Note: the PDK is modified. The flow below ran on ASAP7 with modified .lib files, in which the cells' delays, pin capacitances and power were randomly rescaled. The results are therefore not those of the original ASAP7. The other PDK files (.lef, .gds, wire RC) are unchanged.

==> src/rtl/iter_seq_ctrl.sv <==
// iter_seq_ctrl: IDLE/ITER/HOLD sequencer driving the enable strobes of an iterative datapath.
// Optional abort input and behaviour are enabled by defining SEQ_ABORT_EN.
module iter_seq_ctrl #(
    parameter int ITERS = 28,
    parameter int CW    = $clog2(ITERS) + 1
) (
    input  logic          clock,
    input  logic          reset,
    input  logic          req_valid,
    output logic          req_ready,
    output logic          ld_en,
    output logic          it_en,
    output logic          out_en,
    output logic [CW-1:0] iter_cnt,
    output logic          busy,
    output logic          res_valid,
    input  logic          res_ready
`ifdef SEQ_ABORT_EN
    ,
    input  logic          abort
`endif
);

    typedef enum logic [1:0] {
        IDLE = 2'd0,
        ITER = 2'd1,
        HOLD = 2'd2
    } state_t;

    localparam logic [CW-1:0] LAST_CNT = CW'(ITERS - 1);
    localparam logic [CW-1:0] CNT_ONE  = CW'(1);
    localparam logic [CW-1:0] CNT_ZERO = {CW{1'b0}};

    state_t        state_r;
    logic [CW-1:0] cnt_r;
    logic          abort_s;
    logic          accept_s;
    logic          last_s;

`ifdef SEQ_ABORT_EN
    assign abort_s = abort;
`else
    assign abort_s = 1'b0;
`endif

    assign accept_s = (state_r == IDLE) && req_valid;
    assign last_s   = (cnt_r == LAST_CNT);
    assign iter_cnt = cnt_r;

    // State register and iteration counter; abort outranks completion and res_ready.
    always_ff @(posedge clock or posedge reset) begin
        if (reset) begin
            state_r <= IDLE;
            cnt_r   <= CNT_ZERO;
        end else begin
            case (state_r)
                IDLE: begin
                    cnt_r <= CNT_ZERO;
                    if (accept_s) begin
                        state_r <= ITER;
                    end else begin
                        state_r <= IDLE;
                    end
                end
                ITER: begin
                    if (abort_s) begin
                        state_r <= IDLE;
                        cnt_r   <= CNT_ZERO;
                    end else if (last_s) begin
                        state_r <= HOLD;
                        cnt_r   <= CNT_ZERO;
                    end else begin
                        state_r <= ITER;
                        cnt_r   <= cnt_r + CNT_ONE;
                    end
                end
                HOLD: begin
                    cnt_r <= CNT_ZERO;
                    if (abort_s || res_ready) begin
                        state_r <= IDLE;
                    end else begin
                        state_r <= HOLD;
                    end
                end
                default: begin
                    state_r <= IDLE;
                    cnt_r   <= CNT_ZERO;
                end
            endcase
        end
    end

    // Strobe and status decode from state plus current inputs (ld_en is Mealy on accept).
    always_comb begin
        req_ready = 1'b0;
        ld_en     = 1'b0;
        it_en     = 1'b0;
        out_en    = 1'b0;
        busy      = 1'b0;
        res_valid = 1'b0;
        case (state_r)
            IDLE: begin
                req_ready = 1'b1;
                ld_en     = accept_s;
            end
            ITER: begin
                busy   = 1'b1;
                it_en  = !abort_s;
                out_en = last_s && !abort_s;
            end
            HOLD: begin
                busy      = 1'b1;
                res_valid = !abort_s;
            end
            default: begin
                req_ready = 1'b0;
                busy      = 1'b0;
            end
        endcase
    end

endmodule

==> config.mk <==
export PLATFORM = asap7
export DESIGN_NAME = iter_seq_ctrl
export DESIGN_NICKNAME = d
export VERILOG_FILES = /design/src/rtl/iter_seq_ctrl.sv
export SDC_FILE = /design/constraint.sdc
export NUM_CORES = 1
export LEC_CHECK = 0
export BC_NLDM_LIB_FILES = /design/modified/asap7sc7p5t_AO_RVT_FF_nldm_211120.lib /design/modified/asap7sc7p5t_INVBUF_RVT_FF_nldm_220122.lib /design/modified/asap7sc7p5t_OA_RVT_FF_nldm_211120.lib /design/modified/asap7sc7p5t_SIMPLE_RVT_FF_nldm_211120.lib /design/modified/asap7sc7p5t_SEQ_RVT_FF_nldm_220123.lib
export BUFFER_PORTS_ARGS = -buffer_cell BUFx4_ASAP7_75t_R
export CORE_AREA = 2 2 6.1 6.3
export CORNER = BC
export CTS_CLUSTER_SIZE = 25
export DETAILED_ROUTE_END_ITERATION = 16
export DIE_AREA = 0 0 8.1 8.3
export GPL_TIMING_DRIVEN = 0
export PLACE_DENSITY_LB_ADDON = 0.2
export SLEW_MARGIN = 10
export SYNTH_ARGS = -nofsm -noshare
export SYNTH_HDL_FRONTEND = slang
export SYNTH_SLANG_ARGS = --single-unit
==> constraint.sdc <==
# times in ps, capacitances in fF
create_clock -name clock -period 415 [get_ports clock]
set_input_delay 41.5 -clock clock [delete_from_list [all_inputs] [get_ports clock]]
set_output_delay 41.5 -clock clock [all_outputs]
set_load 1 [all_outputs]
==> asap7_excerpts/config.mk <==
# Excerpt of asap7/config.mk
# The design's config.mk overrides what is set with ?=.
export DONT_USE_CELLS          = *x1p*_ASAP7* *xp*_ASAP7*
export DONT_USE_CELLS          += SDF* ICG*
export MIN_ROUTING_LAYER       ?= M2
export MIN_CLK_ROUTING_LAYER   ?= M4
export MAX_ROUTING_LAYER       ?= M7
==> asap7_excerpts/tech.lef <==
# Excerpt of asap7/lef/asap7_tech_1x_201209.lef
LAYER M1
  TYPE ROUTING ;
  DIRECTION VERTICAL ;
  PITCH 0.036 ;
  WIDTH 0.018 ;
END M1
LAYER M2
  TYPE ROUTING ;
  DIRECTION HORIZONTAL ;
  WIDTH 0.018 ;
  PITCH 0.045 0.036 ;
END M2
LAYER M3
  TYPE ROUTING ;
  DIRECTION VERTICAL ;
  PITCH 0.036 ;
  WIDTH 0.018 ;
END M3
LAYER M4
  TYPE ROUTING ;
  DIRECTION HORIZONTAL ;
  PITCH 0.048 ;
  WIDTH 0.024 ;
END M4
LAYER M5
  TYPE ROUTING ;
  DIRECTION VERTICAL ;
  PITCH 0.048 ;
  WIDTH 0.024 ;
END M5
LAYER M6
  TYPE ROUTING ;
  DIRECTION HORIZONTAL ;
  PITCH 0.064 ;
  WIDTH 0.032 ;
END M6
LAYER M7
  TYPE ROUTING ;
  DIRECTION VERTICAL ;
  PITCH 0.064 ;
  WIDTH 0.032 ;
  TYPE ROUTING ;
  DIRECTION VERTICAL ;
END M7
# Excerpt of asap7/lef/asap7sc7p5t_28_R_1x_220121a.lef
SITE asap7sc7p5t
  CLASS CORE ;
  SIZE 0.054 BY 0.270 ;
END asap7sc7p5t
==> asap7_excerpts/setRC.tcl <==
# Excerpt of asap7/setRC.tcl
# Resistance in kohm and capacitance in fF, per um of wire. Final timing uses extracted values instead.
set_layer_rc -layer M2 -resistance 4.62311E-02 -capacitance 1.84542E-01
set_layer_rc -layer M3 -resistance 3.63251E-02 -capacitance 1.53955E-01
set_layer_rc -layer M4 -resistance 2.03083E-02 -capacitance 1.89434E-01
set_layer_rc -layer M5 -resistance 1.93005E-02 -capacitance 1.71593E-01
set_layer_rc -layer M6 -resistance 1.18619E-02 -capacitance 1.76146E-01
set_layer_rc -layer M7 -resistance 1.25311E-02 -capacitance 1.47030E-01
set_wire_rc -signal -resistance 3.23151E-02 -capacitance 1.73323E-01
set_wire_rc -clock -resistance 5.13971E-02 -capacitance 1.44549E-01
==> asap7_excerpts/modified/cells.lib <==
/* modified .lib (not the original values) */
/* An excerpt, not the whole library; the values are the modified ones that the flow read. It holds,
   for a selection of cell families, the type with the most total area after synthesis of the first
   run. Some cells of the worst setup path after layout of the first run are included. Some of that
   path's arcs have their delay table, with only the index points near the path's slews and loads.
   Further tables are examples, with their first few index points only. All files have the units and
   conditions of the first. Everything else is left out. */
/* /design/modified/asap7sc7p5t_AO_RVT_FF_nldm_211120.lib (modified) */
library (asap7sc7p5t_AO_RVT_FF_nldm_211120) {
  delay_model : table_lookup;
  capacitive_load_unit (1,ff);
  leakage_power_unit : "1pW";
  time_unit : "1ps";
  voltage_unit : "1V";
  input_threshold_pct_fall : 50;
  input_threshold_pct_rise : 50;
  nom_voltage : 0.77;
  output_threshold_pct_fall : 50;
  output_threshold_pct_rise : 50;
  slew_lower_threshold_pct_fall : 10;
  slew_lower_threshold_pct_rise : 10;
  slew_upper_threshold_pct_fall : 90;
  slew_upper_threshold_pct_rise : 90;
  lu_table_template (delay_template_7x7_x1) {
    variable_1 : input_net_transition;
    variable_2 : total_output_net_capacitance;
  }
  cell (AO21x1_ASAP7_75t_R) {
    area : 0.08748;
    leakage_power () {
      value : 103.339;
    }
    pin (Y) {
      direction : output;
      function : "(A1 * A2) + (B)";
      max_capacitance : 46.08;
      timing () {
        related_pin : "A1";
        timing_sense : positive_unate;
        timing_type : combinational;
        cell_rise (delay_template_7x7_x1) {
          index_1 ("5, 10");
          index_2 ("0.72, 1.44");
          values ( \
            "13.5361, 16.0332", \
            "14.4999, 17.0011" \
          );
        }
      }
    }
    pin (A1) {
      direction : input;
      capacitance : 0.682009;
      rise_capacitance : 0.682009;
      fall_capacitance : 0.672757;
    }
    pin (A2) {
      direction : input;
      capacitance : 0.69759;
      rise_capacitance : 0.69759;
      fall_capacitance : 0.697401;
    }
    pin (B) {
      direction : input;
      capacitance : 0.697909;
      rise_capacitance : 0.6895;
      fall_capacitance : 0.697909;
    }
  }
}
/* /design/modified/asap7sc7p5t_INVBUF_RVT_FF_nldm_220122.lib (modified) */
library (asap7sc7p5t_INVBUF_RVT_FF_nldm_211120) {
  lu_table_template (delay_template_7x7_x1) {
    variable_1 : input_net_transition;
    variable_2 : total_output_net_capacitance;
  }
  power_lut_template (power_template_7x7_x1) {
    variable_1 : input_transition_time;
    variable_2 : total_output_net_capacitance;
  }
  cell (BUFx4_ASAP7_75t_R) {
    area : 0.10206;
    pin (Y) {
      direction : output;
      function : "A";
      max_capacitance : 184.32;
      timing () {
        related_pin : "A";
        timing_sense : positive_unate;
        timing_type : combinational;
        cell_fall (delay_template_7x7_x1) {
          index_1 ("5, 10");
          index_2 ("2.88, 5.76");
          values ( \
            "15.9157, 18.0704", \
            "17.1804, 19.3746" \
          );
        }
      }
    }
    pin (A) {
      direction : input;
      capacitance : 0.558687;
      rise_capacitance : 0.558687;
      fall_capacitance : 0.558229;
    }
  }
  cell (BUFx4f_ASAP7_75t_R) {
    area : 0.11664;
    leakage_power () {
      value : 154.822;
    }
    pin (Y) {
      direction : output;
      function : "A";
      max_capacitance : 184.32;
      internal_power () {
        related_pin : "A";
        rise_power (power_template_7x7_x1) {
          index_1 ("5, 10");
          index_2 ("2.88, 5.76, 11.52");
          values ( \
            "0.439929, 0.461695, 0.481549", \
            "0.425512, 0.443206, 0.46274" \
          );
        }
      }
    }
    pin (A) {
      direction : input;
      capacitance : 1.04635;
      rise_capacitance : 1.04635;
      fall_capacitance : 1.04581;
    }
  }
  cell (INVx1_ASAP7_75t_R) {
    area : 0.04374;
    leakage_power () {
      value : 39.7918;
    }
    pin (Y) {
      direction : output;
      function : "!A";
      max_capacitance : 46.08;
    }
    pin (A) {
      direction : input;
      capacitance : 0.731576;
      rise_capacitance : 0.731535;
      fall_capacitance : 0.731576;
    }
  }
  cell (INVx4_ASAP7_75t_R) {
    area : 0.08748;
    pin (Y) {
      direction : output;
      function : "!A";
      max_capacitance : 184.32;
      timing () {
        related_pin : "A";
        timing_sense : negative_unate;
        timing_type : combinational;
        cell_fall (delay_template_7x7_x1) {
          index_1 ("20, 40, 80");
          index_2 ("2.88, 5.76, 11.52");
          values ( \
            "8.12831, 11.3366, 16.2791", \
            "10.1704, 14.5046, 21.1005", \
            "12.583, 18.3026, 27.0318" \
          );
        }
      }
    }
    pin (A) {
      direction : input;
      capacitance : 2.77483;
      rise_capacitance : 2.77483;
      fall_capacitance : 2.77088;
    }
  }
}
/* /design/modified/asap7sc7p5t_OA_RVT_FF_nldm_211120.lib (modified) */
library (asap7sc7p5t_OA_RVT_FF_nldm_211120) {
  lu_table_template (delay_template_7x7_x1) {
    variable_1 : input_net_transition;
    variable_2 : total_output_net_capacitance;
  }
  cell (OA21x2_ASAP7_75t_R) {
    area : 0.10206;
    leakage_power () {
      value : 82.8751;
    }
    pin (Y) {
      direction : output;
      function : "(A1 * B) + (A2 * B)";
      max_capacitance : 92.16;
      timing () {
        related_pin : "A1";
        timing_sense : positive_unate;
        timing_type : combinational;
        cell_rise (delay_template_7x7_x1) {
          index_1 ("5, 10");
          index_2 ("1.44, 2.88");
          values ( \
            "17.6737, 20.5333", \
            "19.3252, 22.1854" \
          );
        }
      }
    }
    pin (A1) {
      direction : input;
      capacitance : 0.915168;
      rise_capacitance : 0.902978;
      fall_capacitance : 0.915168;
    }
    pin (A2) {
      direction : input;
      capacitance : 0.959765;
      rise_capacitance : 0.959765;
      fall_capacitance : 0.959663;
    }
    pin (B) {
      direction : input;
      capacitance : 0.941755;
      rise_capacitance : 0.941755;
      fall_capacitance : 0.931293;
    }
  }
}
/* /design/modified/asap7sc7p5t_SIMPLE_RVT_FF_nldm_211120.lib (modified) */
library (asap7sc7p5t_SIMPLE_RVT_FF_nldm_250407) {
  lu_table_template (delay_template_7x7) {
    variable_1 : input_net_transition;
    variable_2 : total_output_net_capacitance;
  }
  power_lut_template (power_template_7x7) {
    variable_1 : input_transition_time;
    variable_2 : total_output_net_capacitance;
  }
  cell (AND2x2_ASAP7_75t_R) {
    area : 0.08748;
    pin (Y) {
      direction : output;
      function : "(A * B)";
      max_capacitance : 92.16;
      timing () {
        related_pin : "A";
        timing_sense : positive_unate;
        timing_type : combinational;
        cell_fall (delay_template_7x7) {
          index_1 ("10, 20");
          index_2 ("1.44, 2.88");
          values ( \
            "17.4792, 19.8709", \
            "21.0046, 23.3975" \
          );
        }
      }
    }
    pin (A) {
      direction : input;
      capacitance : 0.72953;
      rise_capacitance : 0.72953;
      fall_capacitance : 0.714964;
    }
    pin (B) {
      direction : input;
      capacitance : 0.744344;
      rise_capacitance : 0.743219;
      fall_capacitance : 0.744344;
    }
  }
  cell (AND2x6_ASAP7_75t_R) {
    area : 0.17496;
    pin (Y) {
      direction : output;
      function : "(A * B)";
      max_capacitance : 368.64;
      timing () {
        related_pin : "A";
        timing_sense : positive_unate;
        timing_type : combinational;
        cell_fall (delay_template_7x7) {
          index_1 ("10, 20, 40");
          index_2 ("5.76, 11.52, 23.04");
          values ( \
            "20.8686, 24.0616, 29.4945", \
            "24.5077, 27.6868, 33.1283", \
            "30.7461, 34.0048, 39.4901" \
          );
        }
      }
    }
    pin (A) {
      direction : input;
      capacitance : 1.45516;
      rise_capacitance : 1.45516;
      fall_capacitance : 1.42594;
    }
    pin (B) {
      direction : input;
      capacitance : 1.40209;
      rise_capacitance : 1.4004;
      fall_capacitance : 1.40209;
    }
  }
  cell (AND3x1_ASAP7_75t_R) {
    area : 0.08748;
    cell_leakage_power : 42.5583;
    leakage_power () {
      value : 42.5583;
    }
    pin (Y) {
      direction : output;
      function : "(A * B * C)";
      max_capacitance : 46.08;
      internal_power () {
        related_pin : "C";
        rise_power (power_template_7x7) {
          index_1 ("5, 10, 20");
          index_2 ("0.72, 1.44");
          values ( \
            "0.394716, 0.405435", \
            "0.383077, 0.393681", \
            "0.372279, 0.379215" \
          );
        }
      }
    }
    pin (A) {
      direction : input;
      capacitance : 0.842785;
      rise_capacitance : 0.841624;
      fall_capacitance : 0.842785;
    }
    pin (B) {
      direction : input;
      capacitance : 0.790057;
      rise_capacitance : 0.790057;
      fall_capacitance : 0.775646;
    }
    pin (C) {
      direction : input;
      capacitance : 0.832588;
      rise_capacitance : 0.832588;
      fall_capacitance : 0.817187;
    }
  }
  cell (NAND2x1_ASAP7_75t_R) {
    area : 0.08748;
    cell_leakage_power : 83.246;
    leakage_power () {
      value : 83.246;
    }
    pin (Y) {
      direction : output;
      function : "(!A) + (!B)";
      max_capacitance : 46.08;
      timing () {
        related_pin : "A";
        timing_sense : negative_unate;
        timing_type : combinational;
        cell_rise (delay_template_7x7) {
          index_1 ("5, 10, 20");
          index_2 ("0.72, 1.44, 2.88");
          values ( \
            "6.35905, 8.0009, 11.1924", \
            "7.70306, 9.35472, 12.568", \
            "10.0813, 12.0465, 15.3865" \
          );
        }
      }
    }
    pin (A) {
      direction : input;
      capacitance : 1.40267;
      rise_capacitance : 1.40267;
      fall_capacitance : 1.3589;
    }
    pin (B) {
      direction : input;
      capacitance : 1.40471;
      rise_capacitance : 1.40262;
      fall_capacitance : 1.40471;
    }
  }
  cell (NOR2x1_ASAP7_75t_R) {
    area : 0.08748;
    cell_leakage_power : 28.8999;
    leakage_power () {
      value : 28.8999;
    }
    pin (Y) {
      direction : output;
      function : "(!A * !B)";
      max_capacitance : 46.08;
      timing () {
        related_pin : "A";
        timing_sense : negative_unate;
        timing_type : combinational;
        cell_rise (delay_template_7x7) {
          index_1 ("5, 10");
          index_2 ("0.72, 1.44, 2.88");
          values ( \
            "5.49154, 7.02048, 10.0109", \
            "6.47794, 8.05568, 11.061" \
          );
        }
      }
    }
    pin (A) {
      direction : input;
      capacitance : 1.1766;
      rise_capacitance : 1.13697;
      fall_capacitance : 1.1766;
    }
    pin (B) {
      direction : input;
      capacitance : 1.19253;
      rise_capacitance : 1.19253;
      fall_capacitance : 1.19041;
    }
  }
  cell (OR2x2_ASAP7_75t_R) {
    area : 0.08748;
    cell_leakage_power : 83.3032;
    leakage_power () {
      value : 83.3032;
    }
    pin (Y) {
      direction : output;
      function : "(A) + (B)";
      max_capacitance : 92.16;
      timing () {
        related_pin : "A";
        timing_sense : positive_unate;
        timing_type : combinational;
        cell_rise (delay_template_7x7) {
          index_1 ("5, 10, 20");
          index_2 ("1.44, 2.88, 5.76");
          values ( \
            "9.99859, 11.6473, 14.5538", \
            "11.0911, 12.7355, 15.6474", \
            "13.1501, 14.7945, 17.6987" \
          );
        }
      }
    }
    pin (A) {
      direction : input;
      capacitance : 0.648754;
      rise_capacitance : 0.634507;
      fall_capacitance : 0.648754;
    }
    pin (B) {
      direction : input;
      capacitance : 0.646407;
      rise_capacitance : 0.646407;
      fall_capacitance : 0.645762;
    }
  }
  cell (TIEHIx1_ASAP7_75t_R) {
    area : 0.04374;
    cell_leakage_power : 0.78701;
    leakage_power () {
      value : 0.78701;
    }
    pin (H) {
      direction : output;
      function : "1";
    }
  }
  cell (XNOR2x2_ASAP7_75t_R) {
    area : 0.16038;
    cell_leakage_power : 138.929;
    leakage_power () {
      value : 138.929;
    }
    pin (Y) {
      direction : output;
      function : "(A * B) + (!A * !B)";
      max_capacitance : 92.16;
      timing () {
        related_pin : "A";
        timing_sense : non_unate;
        timing_type : combinational;
        cell_rise (delay_template_7x7) {
          index_1 ("5, 10, 20");
          index_2 ("1.44, 2.88, 5.76");
          values ( \
            "15.5515, 17.252, 20.3051", \
            "16.418, 18.1226, 21.1727", \
            "17.9347, 19.6371, 22.695" \
          );
        }
      }
    }
    pin (A) {
      direction : input;
      capacitance : 1.59089;
      rise_capacitance : 1.58147;
      fall_capacitance : 1.59089;
    }
    pin (B) {
      direction : input;
      capacitance : 1.49108;
      rise_capacitance : 1.49108;
      fall_capacitance : 1.34978;
    }
  }
}
/* /design/modified/asap7sc7p5t_SEQ_RVT_FF_nldm_220123.lib (modified) */
library (asap7sc7p5t_SEQ_RVT_FF_nldm_220123) {
  lu_table_template (delay_template_7x7) {
    variable_1 : input_net_transition;
    variable_2 : total_output_net_capacitance;
  }
  power_lut_template (passive_power_template_7x1) {
    variable_1 : input_transition_time;
  }
  cell (DFFASRHQNx1_ASAP7_75t_R) {
    area : 0.37908;
    leakage_power () {
      value : 240.245;
    }
    pin (QN) {
      direction : output;
      function : "IQN";
      max_capacitance : 46.08;
      timing () {
        related_pin : "CLK";
        timing_sense : non_unate;
        timing_type : rising_edge;
        cell_rise (delay_template_7x7) {
          index_1 ("5, 10, 20, 40");
          index_2 ("2.88, 5.76, 11.52");
          values ( \
            "53.7143, 64.9407, 84.0378", \
            "55.4867, 66.7109, 85.8509", \
            "58.6277, 69.8553, 88.9881", \
            "63.1845, 74.4113, 93.5364" \
          );
        }
      }
    }
    pin (CLK) {
      direction : input;
      capacitance : 0.72957;
      rise_capacitance : 0.72957;
      fall_capacitance : 0.729289;
      internal_power () {
        when : "(!D * !RESETN * !SETN * !QN)";
        rise_power (passive_power_template_7x1) {
          index_1 ("5, 10");
          values ( \
            "0.22746, 0.224169" \
          );
        }
      }
    }
    pin (D) {
      direction : input;
      capacitance : 0.903972;
      rise_capacitance : 0.903972;
      fall_capacitance : 0.899741;
    }
    pin (RESETN) {
      direction : input;
      capacitance : 1.16422;
      rise_capacitance : 1.16422;
      fall_capacitance : 1.16044;
    }
    pin (SETN) {
      direction : input;
      capacitance : 1.68847;
      rise_capacitance : 1.68506;
      fall_capacitance : 1.68847;
    }
    ff (IQN,IQNN) {
      clear : "!SETN";
      clocked_on : "CLK";
      next_state : "!D";
      preset : "!RESETN";
    }
  }
}
# results with the modified .lib
Use of the excerpt's cells after synthesis of the first run --
Instances and area:
- DFFASRHQNx1 | count 8, total area 3.033 um^2
- AND3x1 | count 4, total area 0.350 um^2
- BUFx4f | count 3, total area 0.350 um^2
- NOR2x1 | count 4, total area 0.350 um^2
- XNOR2x2 | count 2, total area 0.321 um^2
- INVx1 | count 6, total area 0.262 um^2
- OA21x2 | count 2, total area 0.204 um^2
- AND2x2 | count 2, total area 0.175 um^2
- AND2x6 | count 1, total area 0.175 um^2
- AO21x1 | count 2, total area 0.175 um^2
- OR2x2 | count 2, total area 0.175 um^2
- INVx4 | count 1, total area 0.087 um^2
- NAND2x1 | count 1, total area 0.087 um^2
- TIEHIx1 | count 1, total area 0.044 um^2
- other types (11) | count 12, total area 1.356 um^2
- all cells | count 51, total area 7.144 um^2

Cell delays on the worst setup path of the routed design of the first run --
With extracted wires. A load is pins plus wire; the timer also models wire resistance, so a delay can differ from the table's value at that load.
Launch: path type register to output, clock arrival at the launching flip-flop 24.0 ps
Arc by arc:
- DFFASRHQNx1 | timing arc CLK -> QN, transitions rise -> rise, input wire delay 0.0 ps, input transition 12.1 ps, fanout 4, output load 5.50 fF, arc delay 66.1 ps, arrival at the output 90.1 ps
- INVx4 | timing arc A -> Y, transitions rise -> fall, input wire delay 0.6 ps, input transition 50.5 ps, fanout 5, output load 5.67 fF, arc delay 15.2 ps, arrival at the output 105.9 ps
- AND2x6 | timing arc A -> Y, transitions fall -> fall, input wire delay 0.3 ps, input transition 20.1 ps, fanout 8, output load 7.63 fF, arc delay 25.2 ps, arrival at the output 131.4 ps
- AND2x2 | timing arc A -> Y, transitions fall -> fall, input wire delay 0.8 ps, input transition 12.7 ps, fanout 1, output load 0.72 fF, arc delay 17.2 ps, arrival at the output 149.4 ps
- BUFx4 | timing arc A -> Y, transitions fall -> fall, input wire delay 0.1 ps, input transition 5.8 ps, fanout 1, output load 1.22 fF, arc delay 14.9 ps, arrival at the output 164.4 ps
End of the path: arrival time 164.5 ps, required time 373.5 ps, setup slack 209.0 ps

# results with the modified .lib
==> results of run 1 <==
[through the flow]
stage                     instances  hold slack [ps]  utilization  area (µm²)  setup slack (ps)
after floorplan                  58             40.9            -        7.45               256
after global placement          103             59.2        0.609        9.86               238
after detailed placement        103             59.2        0.609        9.86               238
after CTS                       106             32.8        0.623        10.1               209
after global routing            106             33.2        0.623        10.1               205
final                           106             31.7        0.623        10.1               209
[worst max-delay path by stage]
stage | to | slack [ps] | cells past startpoint
2_1_floorplan | out_en | 256 | 3
3_3_place_gp | out_en | 238 | 4
3_5_place_dp | out_en | 238 | 4
4_1_cts | out_en | 209 | 4
5_1_grt | out_en | 205 | 4
6_report | out_en | 209 | 4
[metal layers]
layer | global-route usage | vias to the layer above | share of wire
M4 | 0.0222 | 11 | 0.15
M3 | 0.0441 | 30 | 0.40
M5 | 0.0174 | 0 | 0.064
M2 | 0.0536 | 258 | 0.37
M7 | 0 | - | 0
M1 | - | 200 | -
M6 | 0 | 0 | 0
[critical path, delay by kind of cell (launching register included)]
family	cells	cell delay (ps)
flops	1	66
simple gates	2	42
buf+inv	2	30
[cells in the mapped netlist]
| master | count | area (µm²) |
|---|---|---|
| OR3x1 | 1 | 0.0875 |
| AND2x2 | 2 | 0.175 |
| INVx2 | 2 | 0.117 |
| BUFx6f | 1 | 0.146 |
| NOR2x1 | 4 | 0.350 |
| AO22x2 | 1 | 0.146 |
| OA21x2 | 2 | 0.204 |
| XNOR2x2 | 2 | 0.321 |
| BUFx4f | 3 | 0.350 |
| OR4x1 | 1 | 0.102 |
| AND3x2 | 1 | 0.102 |
| AND4x2 | 1 | 0.117 |
| DFFASRHQNx1 | 8 | 3.03 |
| NAND2x1 | 1 | 0.0875 |
| INVx1 | 6 | 0.262 |
| AND2x6 | 1 | 0.175 |
| OR5x1 | 1 | 0.117 |
| OR2x4 | 1 | 0.117 |
| OR2x2 | 2 | 0.175 |
| INVx4 | 1 | 0.0875 |
| TIEHIx1 | 1 | 0.0437 |
| AO21x1 | 2 | 0.175 |
| AND3x1 | 4 | 0.350 |
| XOR2x2 | 1 | 0.160 |
| AND2x4 | 1 | 0.146 |
[cells by family (layout without fill, tap and decap cells)]
logic type	count (synthesis)	after routing	share of synthesized area
AND/OR/NAND/NOR	21	21	0.294
buffers and inverters	13	31	0.135
flip-flops	8	8	0.424
AO/OA/AOI/OAI	5	5	0.0735
XOR/XNOR	3	3	0.0673
other	1	8	0.00612
[area by class of cell]
class | instances | area [µm²]
inverters | 9 | 0.467
tie cells | 8 | 0.350
clock buffers | 3 | 0.219
multi-input cells | 29 | 3.11
repair buffers | 15 | 1.53
fillers | 98 | 6.11
plain buffers | 4 | 0.496
flip-flops and latches | 8 | 3.03
well taps | 30 | 0.875
[state kept, by name, indices dropped and copies added (netlist names)]
| register | cells |
|---|---|
| iter_cnt | 6 |
| state_r | 2 |
[power by group]
| group | leakage, nW | internal (W) | switching (W) | total, W |
|---|---|---|---|---|
| Combinational | 4.45 | 0.0000777 | 0.0000569 | 0.000135 |
| Sequential | 1.16 | 0.0000317 | 0.0000107 | 0.0000424 |
| Clock | 0.116 | 0.00000970 | 0.0000126 | 0.0000223 |
==> flow_metrics.tcl, run 1 <==
set metrics [dict create \
    power_density_nw_per_um2 19800 \
    worstPathMaxFanout 8 \
    fp.dieH_um 8.30 \
    grtUsageTotal 0.0275 \
    drtIter0Drc 11 \
    final_common_cell "BUFx4" \
    synth_cells 51 \
    fin_crit_ps 206 \
    hold_class "input pin to asynchronous set/reset pin" \
    drive_above_1_share 0.526 \
    vias 499 \
    p_leak_nw 5.73 \
    grt_pass1_vias 483 \
    timing.critical_path.from_type "register" \
    m2_length_um 52 \
    clk_path_buf_depth 2 \
    regToRegSetupSlack_ps 263 \
    cts_setup_buffers 0 \
    final_cell_mix "BUFx4 (15), DFFASRHQNx1 (8), TIEHIx1 (8), INVx1 (6)" \
    crit_type "register to output pin" \
    finalSetupViolCount 0 \
    routed_wl_um 140 \
    path_cells "INVx4, AND2x6, AND2x2, BUFx4" \
    cts_buffers 3 \
    wire_per_inst_um 1.32 \
    start_util 0.441 \
    clkSlewWorstSetupHoldPaths_ps 12 \
    power_w 0.000199 \
    wl_m3_um 56 \
    die_x_um 8.10 \
    netlist_area_um2 7.14 \
    fin_setup_tns_ps 0 \
    grt_pass1_wl_um 233 \
    hold_viol 0 \
    reg2reg_from "state_r[0]" \
    worst_ep_required_time_ps 374 \
    row_count 15 \
    route.m4.wl_um 21 \
    cap_violations 0 \
    grt_max_degree 9 \
    fin_crit_sh 0.496 \
    drt_pass1_iterations 2 \
    yosysWarnings 1 \
    cts_max_level 1 \
    nNetsFinal 82 \
    antenna_cells 0 \
    overflow 0 \
    drc 0 \
    maxSlewViolCount 0 \
    cts_resized 0 \
    relSlewSlack 0.764 \
    via_per_inst 4.71 \
    max_stage_delay_ps 66 \
    ff2ff_path_depth 3 \
    tightest_slew_ps 75.5 \
    peakVddDrop_v 0.00436 \
    cts_tree "done" \
    port_buffers 15 \
    fmax_mhz 4850 \
    status "finished clean" \
    gp_congestion 0.499 \
    dp.final_hpwl_um 112 \
    clock_skew_ps 1.19 \
    dieArea_um2 67.2 \
    synth_cell_type_count 25 \
    critPathSlowestCell "DFFASRHQNx1" \
    rsz0062_at_grt "false" \
    avgSynthCellArea_um2 0.140 \
    io_pins 16 \
    clock_sinks 8 \
    arrival_ps 165 \
    ys_ff_latch 8 \
    r2r-end "iter_cnt[2]" \
    setup.worst_path.start "state_r[0]" \
    route.antenna.remaining_nets 0 \
    area_delta_synth_final_pct 41.0 \
    cts_hold_buf 0 \
    core-area_um2 16.2 \
    ys_seq_area_frac 0.424 \
    end_kind "output pin" \
    insertion_delay_ps 24 \
    root_buffer "BUFx2" \
]
Power figures use the tool's default switching activity.
==> inputs of run 2 (changes only) <==
==> constraint.sdc (replaced) <==
# times in ps, capacitances in fF
create_clock -name clock -period 180 [get_ports clock]
set_input_delay 18 -clock clock [delete_from_list [all_inputs] [get_ports clock]]
set_output_delay 18 -clock clock [all_outputs]
set_load 1 [all_outputs]
# results with the modified .lib
==> run 2 against run 1 <==
- clock power grew 130%
- first-iteration DRC count stayed put
- power is 130% higher
- final cell count up 0.94%
- cell area grew 0.87%
- clock skew decreased by 0.077 ps
- via count stayed put
- critical endpoint unchanged
- register-to-register slack got worse by 230 ps
- critical path depth unchanged
==> flow_metrics.tcl, run 2 (synthesis results as in run 1) <==
set metrics [dict create \
    cp.depth 4 \
    clock_skew_ps 1.11 \
    cap_violations 0 \
    insertion_delay_ps 24 \
    fin_setup_tns_ps 0 \
    nNetsFinal 83 \
    drive_above_1_share 0.532 \
    drt_pass1_iterations 2 \
    p_leak_nw 5.82 \
    status "finished clean" \
    stdcell_count 107 \
    drtIter0Drc 11 \
    cts_tree "done" \
    start_util 0.441 \
    grt_pass1_wl_um 236 \
    cts_buffers 3 \
    path_cells "OR4x1, NOR2x1, AND2x2, BUFx4" \
    path_delay_family "flip-flops" \
    grt_max_degree 9 \
    area_delta_synth_final_pct 42.2 \
    power_density_nw_per_um2 45600 \
    path_buf_inv 1 \
    m2_length_um 53 \
    wire_per_inst_um 1.31 \
    vias 499 \
    maxSlewViolCount 0 \
    crit_type "register to output pin" \
    critPathSlowestCell "DFFASRHQNx1" \
    hold_class "input pin to asynchronous set/reset pin" \
    grtUsageTotal 0.0278 \
    die_x_um 8.10 \
    io_pins 16 \
    wl_m3_um 56 \
    timing.critical_path.from_type "register" \
    max_stage_delay_ps 63 \
    route.m4.wl_um 21 \
    route.antenna.remaining_nets 0 \
    fmax_mhz 5780 \
    overflow 0 \
    ff2ff_path_depth 3 \
    routed_wl_um 140 \
    core-area_um2 16.2 \
    drc 0 \
    worstPathMaxFanout 4 \
    final_common_cell "BUFx4" \
    relSlewSlack 0.764 \
    dieArea_um2 67.2 \
    row_count 15 \
    arrival_ps 155 \
    fin_crit_ps 173 \
    hold_viol 0 \
    clkSlewWorstSetupHoldPaths_ps 12 \
    n_fill_cell 98 \
    via_per_inst 4.66 \
    peakVddDrop_v 0.0101 \
    dpl.cell_count 103 \
    largest_register_ff_count 6 \
    clock_sinks 8 \
    port_buffers 15 \
    root_buffer "BUFx2" \
    clk_path_buf_depth 2 \
    rsz0062_at_grt "false" \
    tightest_slew_ps 75.5 \
    dp.final_hpwl_um 112 \
    final_cell_mix "BUFx4 (15), DFFASRHQNx1 (8), TIEHIx1 (8), INVx1 (6)" \
    worst_ep_required_time_ps 162 \
    fp.dieH_um 8.30 \
    cts_max_level 1 \
    gp_congestion 0.499 \
    fin_crit_sh 0.961 \
    antenna_cells 0 \
    grt_pass1_vias 489 \
    end_kind "output pin" \
    finalSetupViolCount 0 \
]
[run 2: changes by cell type in the layout (fill, tap and decap cells not counted)]
cell / previous run / this run
BUFx3: 0 / 1
[run 2: per-layer routing]
layer,global-route usage,part of all wire,up-vias
M1,-,-,202
M2,0.0547,0.38,256
M3,0.0446,0.40,30
M4,0.0222,0.15,11
M5,0.0174,0.064,0
M6,0,0,0
M7,0,0,-
[run 2: layout make-up]
| class | instances | area, µm² | area share |
|---|---|---|---|
| plain buffers | 4 | 0.496 | 0.0488 |
| clock buffers | 3 | 0.219 | 0.0215 |
| inverters | 9 | 0.467 | 0.0459 |
| multi-input cells | 29 | 3.11 | 0.306 |
| flip-flops and latches | 8 | 3.03 | 0.298 |
| well taps | 30 | 0.875 | 0.0861 |
| tie cells | 8 | 0.350 | 0.0344 |
| repair buffers | 16 | 1.62 | 0.159 |
[run 2: through the flow]
step | setup slack, ps | util | hold WS (ps) | instance area [µm²] | total power, W
after floorplan | 35.0 | - | 17.4 | 7.45 | 0.000328
after global placement | 26.7 | 0.609 | 35.7 | 9.86 | 0.000409
after detailed placement | 26.1 | 0.609 | 35.7 | 9.86 | 0.000411
after CTS | 7.62 | 0.628 | 9.30 | 10.2 | 0.000466
after global routing | 2.86 | 0.628 | 9.66 | 10.2 | 0.000479
final | 6.94 | 0.628 | 8.23 | 10.2 | 0.000463
[run 2: worst paths after layout]
| check | end | start | slack, ps |
|---|---|---|---|
| worst max-delay path | out_en | iter_cnt[3] | 7 |
| worst min-delay path | iter_cnt[1] | reset | 8 |
| worst max register to register | iter_cnt[2] | state_r[0] | 38 |
| worst min register to register | iter_cnt[1] | state_r[1] | 60 |
| max in group asynchronous | state_r[0] | reset | 157 |
| min in group clock | state_r[1] | res_ready | 11 |
[run 2: timing repair]
item                                    in CTS  in global routing
endpoints found under the setup margin       2                  0
hold buffers                                 0                  0
setup buffers                                1                  0
gates resized for setup                      0                  0
hold endpoints to repair                     0                  0
[run 2: worst register-to-register path, stage delays in order, from the launching register on]
cell	delay, ps
DFFASRHQNx1	59
INVx4	17
AND2x6	23
AND4x2	28
[run 2: report_power, final]
group / internal, W / switching, W
Combinational: 0.000182 / 0.000134
Clock: 0.0000224 / 0.0000290
Sequential: 0.0000730 / 0.0000229
==> inputs of run 3 (changes only) <==
--- a/config.mk
+++ b/config.mk
@@ -13,7 +13,7 @@
 export DETAILED_ROUTE_END_ITERATION = 16
 export DIE_AREA = 0 0 8.1 8.3
 export GPL_TIMING_DRIVEN = 0
-export PLACE_DENSITY_LB_ADDON = 0.2
+export PLACE_DENSITY = 0.68
 export SLEW_MARGIN = 10
 export SYNTH_ARGS = -nofsm -noshare
 export SYNTH_HDL_FRONTEND = slang
==> constraint.sdc (replaced) <==
# times in ps, capacitances in fF
create_clock -name clock -period 160 [get_ports clock]
set_input_delay 16 -clock clock [delete_from_list [all_inputs] [get_ports clock]]
set_output_delay 16 -clock clock [all_outputs]
set_load 1 [all_outputs]
# results with the modified .lib
==> run 3 against run 2 <==
- cell area grew 12%
- clock skew grew 0.090 ps
- sequential share of layout area shrank 3.2 points
- setup slack lost 4.7 ps
- sequential cell count is the same
- sequential power grew 5%
- critical endpoint is now busy
==> flow_metrics.tcl, run 3 (synthesis results as in run 1) <==
set metrics [dict create \
    status "finished clean" \
    nNetsFinal 95 \
    fin_crit_sh 0.986 \
    port_buffers 15 \
    overflow 0 \
    core-area_um2 16.2 \
    drive_above_1_share 0.607 \
    insertion_delay_ps 24 \
    cts_tree "done" \
    die_x_um 8.10 \
    worst_ep_required_time_ps 144 \
    p_leak_nw 7.44 \
    drc 0 \
    grt_pass1_wl_um 257 \
    hold_viol 0 \
    grt_pass1_vias 537 \
    grt_max_degree 9 \
    io_pins 16 \
    final_area_um2 11.4 \
    clock_skew_ps 1.20 \
    cts_max_level 1 \
    cap_violations 0 \
    top_usage_layer "M3" \
    maxSlewViolCount 0 \
    largest_register_ff_count 6 \
    final_core_util 0.703 \
    start_util 0.441 \
    drt_pass1_iterations 2 \
    ff2ff_path_depth 5 \
    row_count 15 \
    vias 579 \
    stdcell_count 119 \
    tightest_slew_ps 77.6 \
    worstPathMaxFanout 4 \
    crit_type "register to output pin" \
    arrival_ps 142 \
    gp_congestion 0.496 \
    cts_buffers 3 \
    power_density_nw_per_um2 50700 \
    dieArea_um2 67.2 \
    multiInputGateArea_um2 3.22 \
    timing.critical_path.from_type "register" \
    drtIter0Drc 3 \
    place_area_um2 9.86 \
    final_cell_mix "BUFx4 (14), BUFx3 (13), DFFASRHQNx1 (8), TIEHIx1 (8), INVx1 (6)" \
    area_delta_synth_final_pct 59.2 \
    clock_sinks 8 \
    finalSetupViolCount 0 \
    end_kind "output pin" \
    dpl.cell_count 103 \
    setup.worst_path.start "state_r[0]" \
    cts_hold_buf 0 \
    root_buffer "BUFx2" \
    final_common_cell "BUFx4" \
    relSlewSlack 0.758 \
    wire_per_inst_um 1.37 \
    grtUsageTotal 0.0306 \
    fin_setup_tns_ps 0 \
    fp.dieH_um 8.30 \
    clk_path_buf_depth 2 \
    reg2reg_from "iter_cnt[0]" \
    regArea_um2 3.03 \
    grt_use_m3 0.0590 \
    grt_use_m4 0.0222 \
    grt_use_m2 0.0542 \
    fin_crit_ps 158 \
    clkSlewWorstSetupHoldPaths_ps 12 \
    n_fill_cell 103 \
    antenna_cells 0 \
    regToRegSetupSlack_ps 15 \
    dp.final_hpwl_um 110 \
    via_per_inst 4.87 \
    routed_wl_um 163 \
    fmax_mhz 6340 \
    r2r-end "iter_cnt[3]" \
    route.antenna.remaining_nets 0 \
    hold_class "input pin to asynchronous set/reset pin" \
    peakVddDrop_v 0.0112 \
    power_w 0.000577 \
]
## run 3: cell types whose count changed in the layout (fill, tap and decap cells not counted), sizes merged
cell	delta
BUF	+12
## run 3: worst max-delay path by stage
stage                              to  slack, ps
after global placement         out_en          9
after CTS                        busy         -3
after floorplan           iter_cnt[2]         15
after detailed placement       out_en          8
final                            busy          2
after global routing             busy         -2
## run 3: cell type report
type,instances,area share
Multi-Input combinational cell,29,0.283
Sequential cell,8,0.267
Timing Repair Buffer,29,0.249
Buffer,3,0.0333
Inverter,9,0.0410
Tap cell,30,0.0769
Tie cell,8,0.0308
Clock buffer,3,0.0192
## run 3: repair_timing
item,in CTS,in global routing
setup endpoints to repair,3,3
setup buffers,11,3
pin swaps,2,2
gates resized for setup,6,2
## run 3: where the power goes
part | internal [W] | switching, W
Combinational | 0.000247 | 0.000172
Clock | 0.0000251 | 0.0000316
Sequential | 0.0000821 | 0.0000186
## run 3: layer usage
metal / vias up / routed length (µm)
M1: 226 / -
M2: 309 / 56
M3: 33 / 77
M4: 11 / 21
M5: 0 / 8
M6: 0 / 0
M7: - / 0
## run 3: through the flow
step	hold WS [ps]	worst slack, ps
6_report	7.09	2.26
3_5_place_dp	33.9	7.94
3_3_place_gp	34.0	8.73
5_1_grt	7.81	-2.18
2_1_floorplan	15.4	15.0
4_1_cts	7.45	-3.19
## run 3: worst max-delay path, stage by stage, from the launching register on
cell and delay [ps]:
DFFASRHQNx1 46, BUFx3 15, INVx4 8, BUFx3 12
NOR2x2 7, OR2x4 15, BUFx4 15
